--- config.mk ---
export PLATFORM = asap7
export DESIGN_NAME = cfo_loop_ctrl
export DESIGN_NICKNAME = d
export VERILOG_FILES = /design/src/rtl/cfo_ctrl_pkg.sv /design/src/rtl/cfo_lock_metric.sv /design/src/rtl/cfo_loop_ctrl.sv
export SDC_FILE = /design/constraint.sdc
export NUM_CORES = 1
export LEC_CHECK = 0
export CORE_MARGIN = 1
export CORE_UTILIZATION = 35
export CORNER = TC
export DETAILED_ROUTE_END_ITERATION = 8
export DONT_BUFFER_PORTS = 1
export SETUP_SLACK_MARGIN = 2.0
export SLEW_MARGIN = 0
export SYNTH_ARGS = -nofsm -noshare
export SYNTH_HDL_FRONTEND = slang
export SYNTH_HIERARCHICAL = 1
export SYNTH_MINIMUM_KEEP_SIZE = 0
export SYNTH_SLANG_ARGS = --single-unit
--- constraint.sdc ---
# times in ps, capacitances in fF
create_clock -name clk -period 770 [get_ports clk]
set_input_delay 0 -clock clk [delete_from_list [all_inputs] [get_ports clk]]
set_output_delay 0 -clock clk [all_outputs]
set_load 10 [all_outputs]
--- src/rtl/cfo_ctrl_pkg.sv ---
// Shared types and helpers for the CFO loop acquisition/tracking controller.
package cfo_ctrl_pkg;

    typedef enum logic [1:0] {
        IDLE  = 2'd0,
        ACQ   = 2'd1,
        TRACK = 2'd2
    } cfo_state_t;

    localparam int SHIFT_W = 5;

    // Two's-complement magnitude of a w-bit value (sign-extended into v);
    // the most-negative code saturates to the largest positive code.
    function automatic logic [63:0] sat_abs(input logic signed [63:0] v, input int w);
        logic signed [63:0] most_neg;
        most_neg = -(64'sd1 <<< (w - 1));
        if (v == most_neg)
            sat_abs = (64'd1 << (w - 1)) - 64'd1;
        else if (v < 0)
            sat_abs = -v;
        else
            sat_abs = v;
    endfunction

endpackage

--- src/rtl/cfo_lock_metric.sv ---
// Windowed mean-|err| lock metric: accumulates 2**WIN_LOG2 valid errors and
// publishes their mean with a one-cycle strobe.
module cfo_lock_metric
    import cfo_ctrl_pkg::*;
#(
    parameter int ERR_WIDTH = 24,
    parameter int WIN_LOG2  = 6
) (
    input  logic                 clk,
    input  logic                 rst,
    input  logic                 flush,
    input  logic                 err_valid_i,
    input  logic [ERR_WIDTH-1:0] phase_err_i,
    output logic                 win_end,
    output logic [ERR_WIDTH-1:0] win_mean,
    output logic [ERR_WIDTH-1:0] metric_o,
    output logic                 metric_valid_o
);

    localparam int ACC_W = ERR_WIDTH + WIN_LOG2;

    logic signed [63:0]   err_sx;
    logic [ERR_WIDTH-1:0] abs_err;
    logic [ACC_W-1:0]     acc;
    logic [ACC_W-1:0]     acc_sum;
    logic [WIN_LOG2-1:0]  cnt;

    assign err_sx   = 64'(signed'(phase_err_i));
    assign abs_err  = ERR_WIDTH'(sat_abs(err_sx, ERR_WIDTH));
    assign acc_sum  = acc + ACC_W'(abs_err);
    assign win_end  = err_valid_i && (cnt == '1);
    // Mean of the window including the sample being accepted this cycle.
    assign win_mean = ERR_WIDTH'(acc_sum >> WIN_LOG2);

    always_ff @(posedge clk) begin
        if (rst) begin
            acc            <= '0;
            cnt            <= '0;
            metric_o       <= '0;
            metric_valid_o <= 1'b0;
        end else begin
            metric_valid_o <= 1'b0;
            if (flush) begin
                acc <= '0;
                cnt <= '0;
            end else if (err_valid_i) begin
                if (win_end) begin
                    acc            <= '0;
                    cnt            <= '0;
                    metric_o       <= win_mean;
                    metric_valid_o <= 1'b1;
                end else begin
                    acc <= acc_sum;
                    cnt <= cnt + 1'b1;
                end
            end
        end
    end

endmodule

--- src/rtl/cfo_loop_ctrl.sv ---
// CFO loop acquisition/tracking sequencer: IDLE/ACQ/TRACK FSM driving loop-filter
// gains, clear and hold. Define CFO_CTRL_STATS_EN to add lock/loss/timeout counters.
module cfo_loop_ctrl
    import cfo_ctrl_pkg::*;
#(
    parameter int                   ERR_WIDTH   = 24,
    parameter int                   WIN_LOG2    = 6,
    parameter logic [ERR_WIDTH-1:0] LOCK_THR    = 24'h020000,
    parameter logic [ERR_WIDTH-1:0] UNLOCK_THR  = 24'h080000,
    parameter int                   LOCK_CNT    = 3,
    parameter int                   LOSS_CNT    = 2,
    parameter int                   ACQ_TIMEOUT = 256,
    parameter logic [SHIFT_W-1:0]   KP_SH_ACQ   = 5'd8,
    parameter logic [SHIFT_W-1:0]   KI_SH_ACQ   = 5'd14,
    parameter logic [SHIFT_W-1:0]   KP_SH_TRK   = 5'd12,
    parameter logic [SHIFT_W-1:0]   KI_SH_TRK   = 5'd20
) (
    input  logic                 clk,
    input  logic                 rst,
    input  logic                 enable_i,
    input  logic                 err_valid_i,
    input  logic [ERR_WIDTH-1:0] phase_err_i,
    output logic [SHIFT_W-1:0]   kp_shift_o,
    output logic [SHIFT_W-1:0]   ki_shift_o,
    output logic                 lf_clr_o,
    output logic                 lf_hold_o,
    output logic                 locked_o,
    output logic [1:0]           state_o,
    output logic [ERR_WIDTH-1:0] metric_o,
    output logic                 metric_valid_o
`ifdef CFO_CTRL_STATS_EN
    ,
    output logic [15:0]          lock_cnt_o,
    output logic [15:0]          loss_cnt_o,
    output logic [15:0]          timeout_cnt_o
`endif
);

    localparam int GW = $clog2(LOCK_CNT + 1);
    localparam int BW = $clog2(LOSS_CNT + 1);
    localparam int AW = $clog2(ACQ_TIMEOUT + 1);

    cfo_state_t           state, state_nx;
    logic [GW-1:0]        good_cnt, good_nx, good_inc;
    logic [BW-1:0]        bad_cnt, bad_nx, bad_inc;
    logic [AW-1:0]        acq_win, acq_nx;
    logic                 clr_nx;
    logic                 flush;
    logic                 win_end;
    logic [ERR_WIDTH-1:0] win_mean;
    logic                 is_good, is_bad;

    // IDLE and a dropped enable both discard any partial window.
    assign flush = !enable_i || (state == IDLE);

    cfo_lock_metric #(
        .ERR_WIDTH (ERR_WIDTH),
        .WIN_LOG2  (WIN_LOG2)
    ) u_metric (
        .clk            (clk),
        .rst            (rst),
        .flush          (flush),
        .err_valid_i    (err_valid_i),
        .phase_err_i    (phase_err_i),
        .win_end        (win_end),
        .win_mean       (win_mean),
        .metric_o       (metric_o),
        .metric_valid_o (metric_valid_o)
    );

    assign is_good = win_mean < LOCK_THR;
    assign is_bad  = win_mean > UNLOCK_THR;

    always_comb begin
        state_nx = state;
        good_nx  = good_cnt;
        bad_nx   = bad_cnt;
        acq_nx   = acq_win;
        clr_nx   = 1'b0;
        // Mid-band windows leave both run counters untouched.
        good_inc = is_good ? good_cnt + 1'b1 : (is_bad ? '0 : good_cnt);
        bad_inc  = is_bad  ? bad_cnt + 1'b1  : (is_good ? '0 : bad_cnt);

        if (!enable_i) begin
            state_nx = IDLE;
            good_nx  = '0;
            bad_nx   = '0;
            acq_nx   = '0;
        end else begin
            case (state)
                IDLE: begin
                    state_nx = ACQ;
                    clr_nx   = 1'b1;
                    good_nx  = '0;
                    bad_nx   = '0;
                    acq_nx   = '0;
                end
                ACQ: begin
                    if (win_end) begin
                        if (good_inc == GW'(LOCK_CNT)) begin
                            state_nx = TRACK;
                            good_nx  = '0;
                            bad_nx   = '0;
                            acq_nx   = '0;
                        end else if (acq_win + 1'b1 == AW'(ACQ_TIMEOUT)) begin
                            clr_nx  = 1'b1;
                            good_nx = '0;
                            bad_nx  = '0;
                            acq_nx  = '0;
                        end else begin
                            good_nx = good_inc;
                            acq_nx  = acq_win + 1'b1;
                        end
                    end
                end
                TRACK: begin
                    if (win_end) begin
                        if (bad_inc == BW'(LOSS_CNT)) begin
                            state_nx = ACQ;
                            clr_nx   = 1'b1;
                            good_nx  = '0;
                            bad_nx   = '0;
                            acq_nx   = '0;
                        end else begin
                            bad_nx = bad_inc;
                        end
                    end
                end
                default: begin
                    state_nx = IDLE;
                    good_nx  = '0;
                    bad_nx   = '0;
                    acq_nx   = '0;
                end
            endcase
        end
    end

    always_ff @(posedge clk) begin
        if (rst) begin
            state      <= IDLE;
            good_cnt   <= '0;
            bad_cnt    <= '0;
            acq_win    <= '0;
            kp_shift_o <= KP_SH_ACQ;
            ki_shift_o <= KI_SH_ACQ;
            lf_clr_o   <= 1'b0;
            lf_hold_o  <= 1'b1;
            locked_o   <= 1'b0;
        end else begin
            state      <= state_nx;
            good_cnt   <= good_nx;
            bad_cnt    <= bad_nx;
            acq_win    <= acq_nx;
            kp_shift_o <= (state_nx == TRACK) ? KP_SH_TRK : KP_SH_ACQ;
            ki_shift_o <= (state_nx == TRACK) ? KI_SH_TRK : KI_SH_ACQ;
            lf_clr_o   <= clr_nx;
            lf_hold_o  <= (state_nx == IDLE);
            locked_o   <= (state_nx == TRACK);
        end
    end

    assign state_o = state;

`ifdef CFO_CTRL_STATS_EN
    logic lock_evt, loss_evt, tout_evt;

    assign lock_evt = (state == ACQ)   && (state_nx == TRACK);
    assign loss_evt = (state == TRACK) && (state_nx == ACQ);
    // The only ACQ->ACQ step that clears the filter is a timeout restart.
    assign tout_evt = (state == ACQ)   && (state_nx == ACQ) && clr_nx;

    always_ff @(posedge clk) begin
        if (rst) begin
            lock_cnt_o    <= '0;
            loss_cnt_o    <= '0;
            timeout_cnt_o <= '0;
        end else begin
            if (lock_evt && lock_cnt_o != 16'hFFFF)
                lock_cnt_o <= lock_cnt_o + 16'd1;
            if (loss_evt && loss_cnt_o != 16'hFFFF)
                loss_cnt_o <= loss_cnt_o + 16'd1;
            if (tout_evt && timeout_cnt_o != 16'hFFFF)
                timeout_cnt_o <= timeout_cnt_o + 16'd1;
        end
    end
`endif

endmodule

* Yosys cells after proc, flatten, opt, wreduce, memory -nomap -nowiden
Cells that the tools add are included.
Storage, ports and cells: register bits after elaboration 89, latch bits 0, RAM bits 0, memory bits (read-only) 0, input port bits 28, word-level logic and storage cells 89, memories 0
Operators by class: add/sub/neg operators 6, multiply operators 0, div/mod/pow operators 0, magnitude comparators 3, eq/ne operators 12, shift operators 0, muxes and demuxes 41, bitwise gates (word level) 3, reduce and logical (&&, ||, !) cells 11
Operator list (count):
- $mux W24 | 2
- $mux W9 | 5
- $mux W2 | 19
- $add A30 B24 Y30 | 1
- $mux W30 | 1
- $eq A24 B24 Y1 const B | 1
- $gt A24 B20 Y1 const B | 1
- $lt A24 B1 Y1 const B | 1
- $lt A24 B18 Y1 const B | 1
- $neg A24 Y24 | 1
- $pmux W9 S2 | 1
- $add A9 B1 Y9 const B | 1
- $eq A9 B9 Y1 const B | 1
- $reduce_and A3 Y1 | 3
- $eq A2 B2 Y1 const B | 4
- $pmux W2 S2 | 2
- $add A6 B1 Y6 const B | 1
- $eq A6 B6 Y1 const B | 1
- $mux W1 | 6
- $mux W6 | 1
- $pmux W2 S3 | 1
- $mux W5 | 1
- $add A2 B1 Y2 const B | 2
- $logic_not A2 Y1 | 2
- other kinds (12) | 16

* Logic depth before layout (Yosys ltp)
depth after elaboration 14, gate-level depth with buffers 26, mapped depth without buffers 21

* Hierarchy
The synthesis kept the hierarchy.
By module, submodules not included:
- cfo_lock_metric | instances 1, cells an instance 773, area each 92.044 µm², seq. area each 17.788 µm²
- cfo_loop_ctrl | instances 1, cells an instance 148, area each 17.409 µm², seq. area each 5.249 µm²

* Worst setup path before layout
OpenSTA, ideal clock, no wires.
kind input to register, start in phase_err_i[2], end reg acq_win[1], arrival 746.2 ps, data required time 749.6 ps, setup slack 3.4 ps, stages 26, path through BUFx6f OR5x1 BUFx6f OR3x2 OR3x1 BUFx6f BUFx6f BUFx3 OAI21x1 FAx1 OA211x2 OA21x2 AO211x2 OA21x2 OA31x2 NOR2x1 OA21x2 AO21x1 XNOR2x2 OR4x1 OR3x1 OA31x2 NOR3x1 OR3x2 AND3x2 AO221x1
Between the ends: word-level cells in the longest chain between the ends 11, elaborated cells between the ends (all ways) 19, those cells by class 2 x add/sub; 3 x order compare; 4 x eq/ne; 9 x mux; 1 x reduce/logical
RTL lines:
- from (decl) | line cfo_loop_ctrl.sv:22 | input logic [ERR_WIDTH-1:0] phase_err_i,
- $neg A24 Y24 or $lt A24 B1 Y1 (tied branches) | line cfo_ctrl_pkg.sv:20, cfo_ctrl_pkg.sv:19
- $mux W24 | line cfo_ctrl_pkg.sv:19 | else if (v < 0)
- $mux W24 * | line cfo_ctrl_pkg.sv:17 | if (v == most_neg)
- $add A30 B24 Y30 * | line cfo_lock_metric.sv:30 | assign acc_sum = acc + ACC_W'(abs_err);
- named net win_mean[22] | line cfo_loop_ctrl.sv:50 | logic [ERR_WIDTH-1:0] win_mean;
- $gt A24 B20 Y1 | line cfo_loop_ctrl.sv:72 | assign is_bad = win_mean > UNLOCK_THR;
- $mux W2 (2 in series) | line cfo_loop_ctrl.sv:81 | good_inc = is_good ? good_cnt + 1'b1 : (is_bad ? '0 : good_cnt);
- $eq A2 B2 Y1 | line cfo_loop_ctrl.sv:100 | if (good_inc == GW'(LOCK_CNT)) begin
- $mux W9 | line cfo_loop_ctrl.sv:100
- $mux W9 | line cfo_loop_ctrl.sv:99 | if (win_end) begin
- $pmux W9 S2 | line cfo_loop_ctrl.sv:90 | case (state)
- to (signal assigned) | line cfo_loop_ctrl.sv:154 | acq_win <= acq_nx;
- to (decl) | line cfo_loop_ctrl.sv:46 | logic [AW-1:0] acq_win, acq_nx;
Mark *: on every way through the listed nets, which the timed path passes. The rest lies on a longest branch. The select of a mux whose other input is x is not followed. A chain may end at the register's enable or synchronous reset.

* Worst setup path in the final report
start reg u_metric.acc[12], end reg acq_win[0]
Between the ends: word-level cells in the longest chain between the ends 8, elaborated cells between the ends (all ways) 14, those cells by class 1 x add/sub; 2 x order compare; 3 x eq/ne; 7 x mux; 1 x reduce/logical
RTL lines:
- from (decl) | line cfo_lock_metric.sv:24 | logic [ACC_W-1:0] acc;
- from (signal assigned) | line cfo_lock_metric.sv:53 | acc <= acc_sum;
- $add A30 B24 Y30 * | line cfo_lock_metric.sv:30
- named net win_mean[21] | line cfo_loop_ctrl.sv:50
- $gt A24 B20 Y1 | line cfo_loop_ctrl.sv:72
- $mux W2 (2 in series) | line cfo_loop_ctrl.sv:81
- $eq A2 B2 Y1 | line cfo_loop_ctrl.sv:100
- $mux W9 | line cfo_loop_ctrl.sv:100
- $mux W9 | line cfo_loop_ctrl.sv:99
- $pmux W9 S2 | line cfo_loop_ctrl.sv:90
Marks and branches as above.

==> key figures <==
Finish
  • Core Util, Final: a little over a third
  • FF/Latch Area: 23.0 um^2
  • Share of cells above drive strength 1: a little under two fifths
  • Synth-to-layout area growth: 2.93%
  • Fillers: ~1500
  • Nets@finish: 926
  • Footprint of the multi-input gates: about 76 um^2
  • Inserted Diodes: 0

Clock tree
  • Root buffer cell: BUFx4
  • Post-cts resize count: 0
  • Htree depth: 3
  • Clock Tree Buf Depth: 2
  • CTS clk-pin slew, worst paths: 29 ps
  • CTS Hold Bufs: 17
  • Post-CTS setup buffers: 0
  • CTS Buf Count: 9
  • Clock Latency Late Sink: ~67 ps
  • CTS Sinks: 79
  • CTS tree: built

Timing
  • Setup TNS: 0 ps
  • Setup Skew: about 5 ps
  • Tightest Pin Transition: 238 ps
  • Period minus WS final: between 700 and 800 ps
  • Final Max Slew Viols: 0
  • Worst slew margin: ~26%
  • Max Clk Rate: around 1.4 GHz
  • Final Hold Fails: 0
  • Tcrit/Tclk final: between 90% and 100%
  • RSZ-0062 raised after global routing: no
  • Hold_ws: around 2 ps
  • Finish-stage setup viols: 0

Synth
  • Synth area leaders: DFFHQNx1 21%, XNOR2x2 6.9%, OA21x2 6.2%
  • Share of the synthesized area in the top cell type: between 20% and 30%
  • Top_reg_cell synth: DFFHQNx1
  • Synth Warn #: 33
  • Synthesized area per cell: about 0.12 um^2
  • Leading area contributor after synthesis: DFFHQNx1
  • Synth cell types: 51
  • Synthesized instance count: 921
  • Ys async rst share: 0%
  • Most frequent cell after synthesis: INVx1
  • Post-synthesis register bit count: between 70 and 80
  • Top cells by count, synth: 100 x INVx1, 79 x DFFHQNx1, 66 x OA21x2
  • Mapped Area: approximately 110 um^2
  • Sequential area share after synthesis: a little over a fifth

Global route
  • Global-route wire length before repair: around 3.7 mm
  • Total congestion overflow: 0
  • Maximum number of pins on one net before global-route repair: 34
  • Overall routing resource usage: 7.54%
  • Vias in the first global route: about 7100

Worst setup path
  • Critical path arrival: between 700 and 800 ps
  • CP max-delay cell: DFFHQNx1
  • Setup slack, reg-to-reg: slightly above 60 ps
  • Startpoint Class: flop
  • Crit path max fanout: 11
  • Setup crit end kind: flop
  • Slowest stage delay, CP: ~87 ps
  • Reg2reg start: u_metric/acc[12]
  • Setup CP Type: flop to flop
  • CP Cell Sequence: XNOR2x2, AND3x1, OR3x1, OR4x1, OA21x2, AO32x1, AO221x1, AO21x1, AND3x2, NOR2x1, XNOR2x2, OR4x1, OR4x1, OR3x1, OA211x2, AND2x4, AND3x2, AO22x2, BUFx2
  • R2R depth: 19
  • Critical R2R Capture: acq_win[0]
  • Critical path's most frequent cell: OR4x1
  • Worst path required time: ~840 ps

Route
  • Iter 0 DRT Violations: around 200
  • Routed WL: around 2.5 mm
  • Antenna Nets Post-Route: 0
  • # DRC: 0
  • Wire per inst: between 2 and 2.5 um
  • Vias: around 8200
  • DR vias/cell: around 7.9
  • DR pass1 iterations: 4

Run
  • Number of max-cap violations: 0

Floorplanning
  • Rows: between 60 and 70
  • Starting Density: around 35%
  • Die height: slightly below 20 um
  • Die area: between 300 and 400 um^2
  • Core ar.: 309 um^2
  • Die X: approximately 20 um
  • Num ports: about 70

Outcome
  • Outcome: complete, no violations

Min path
  • Hold Path Class: primary input to flop
  • Hold worst-path end: u_metric/metric_valid_o
  • Hold Path Depth: 4
  • Min-delay src: rst

Power
  • Lkg Pwr: ~100 nW
  • Peak supply drop: around 0.96 mV
  • Power Density: roughly 2600 nW/um^2

Place
  • Port-buffer cells: 0
  • Gpl congestion: 0.567
  • Detailed Place HPWL: about 1.9 mm
## metal layers
layer	up-vias	wire [um]	share of wire (%)	track usage [%]
M3	413	1150	47	14.8
M1	3208	-	-	-
M4	53	198	8.1	1.88
M2	4496	1050	43	18.4
M7	-	0	0	0
M5	0	54	2.2	1.53
M6	0	0	0	0
## layout by cell type, fill, tap and decap left out, types with 10 or more instances in the layout
cell      instances
AND2x2           51
AND3x1           47
AND4x1           13
AO21x1           44
AO22x1           15
AO32x1           10
BUFx2            17
BUFx3            11
DFFHQNx1         79
INVx1            99
MAJx2            12
NAND2x1          43
NAND3x1          12
NOR2x1           42
NOR3x1           11
OA211x2          38
OA21x2           66
OA31x2           17
OAI21x1          16
OR2x2            22
OR3x1            51
OR4x1            32
OR5x1            12
XNOR2x2          47
XOR2x2           10
## worst max-delay path, delay by kind of cell, from the launching register on
family                    cells  cell delay [ps]
and+or+nand+nor              10              317
xor gates and xnor gates      2               92
buffers and inverters         1               18
DFF                           1               87
AOI/OAI and AO/OA             6              187
## state kept, by name, summed over array words and instances, names as in the netlist
| register | count |
|---|---|
| state_o | 1 |
| bad_cnt | 2 |
| u_metric/metric_valid_o | 1 |
| acq_win | 9 |
| good_cnt | 2 |
| u_metric/cnt | 6 |
| ki_shift_o | 1 |
| u_metric/metric_o | 24 |
| lf_hold_o | 1 |
| u_metric/acc | 30 |
| lf_clr_o | 1 |
| kp_shift_o | 1 |
## area by class of cell
type | instances | area share [%]
Clock buffer | 11 | 1.59
Multi-Input combinational cell | 673 | 67.9
Tap cell | 130 | 3.36
Clock inverter | 5 | 0.647
Timing Repair Buffer | 28 | 1.95
Inverter | 100 | 3.90
Sequential cell | 79 | 20.4
Tie cell | 6 | 0.233
## worst max-delay path by stage
stage | slack [ps] | from | cells after the start | end
after floorplan | 3 | phase_err_i[2] | 26 | acq_win[1]
after global placement | 48 | phase_err_i[6] | 21 | acq_win[4]
after detailed placement | 41 | phase_err_i[6] | 21 | acq_win[4]
after CTS | 65 | u_metric/acc[12] | 19 | acq_win[0]
after global routing | 47 | u_metric/acc[12] | 19 | acq_win[0]
final | 61 | u_metric/acc[12] | 19 | acq_win[0]
## per-stage QoR
step / total power [mW] / setup WS (ps) / cell area [um^2] / std cells
finish: 0.296 / 61.0 / 113 / 1032
global route: 0.303 / 46.7 / 113 / 1032
CTS: 0.296 / 65.2 / 113 / 1032
detailed placement: 0.195 / 40.7 / 109 / 999
global placement: 0.195 / 48.1 / 109 / 999
floorplan: 0.193 / 3.39 / 110 / 925
## power breakdown
| group | leakage, nW | total [mW] | internal, mW | switching (mW) |
|---|---|---|---|---|
| clock | 3.14 | 0.103 | 0.0511 | 0.0520 |
| combinational | 79.3 | 0.0700 | 0.0324 | 0.0375 |
| sequential | 17.3 | 0.123 | 0.121 | 0.00112 |
## cells by family (layout without fill, tap and decap cells)
family	Yosys count	after routing	synth area share (%)
compound gates	252	252	28.6
xor+xnor	61	61	8.99
fa+ha+maj	13	13	1.63
buf+inv	167	144	9.02
flops	79	79	21.0
other cells	2	6	0.0799
simple gates	347	347	30.6
(Power assumes the default switching activity.)
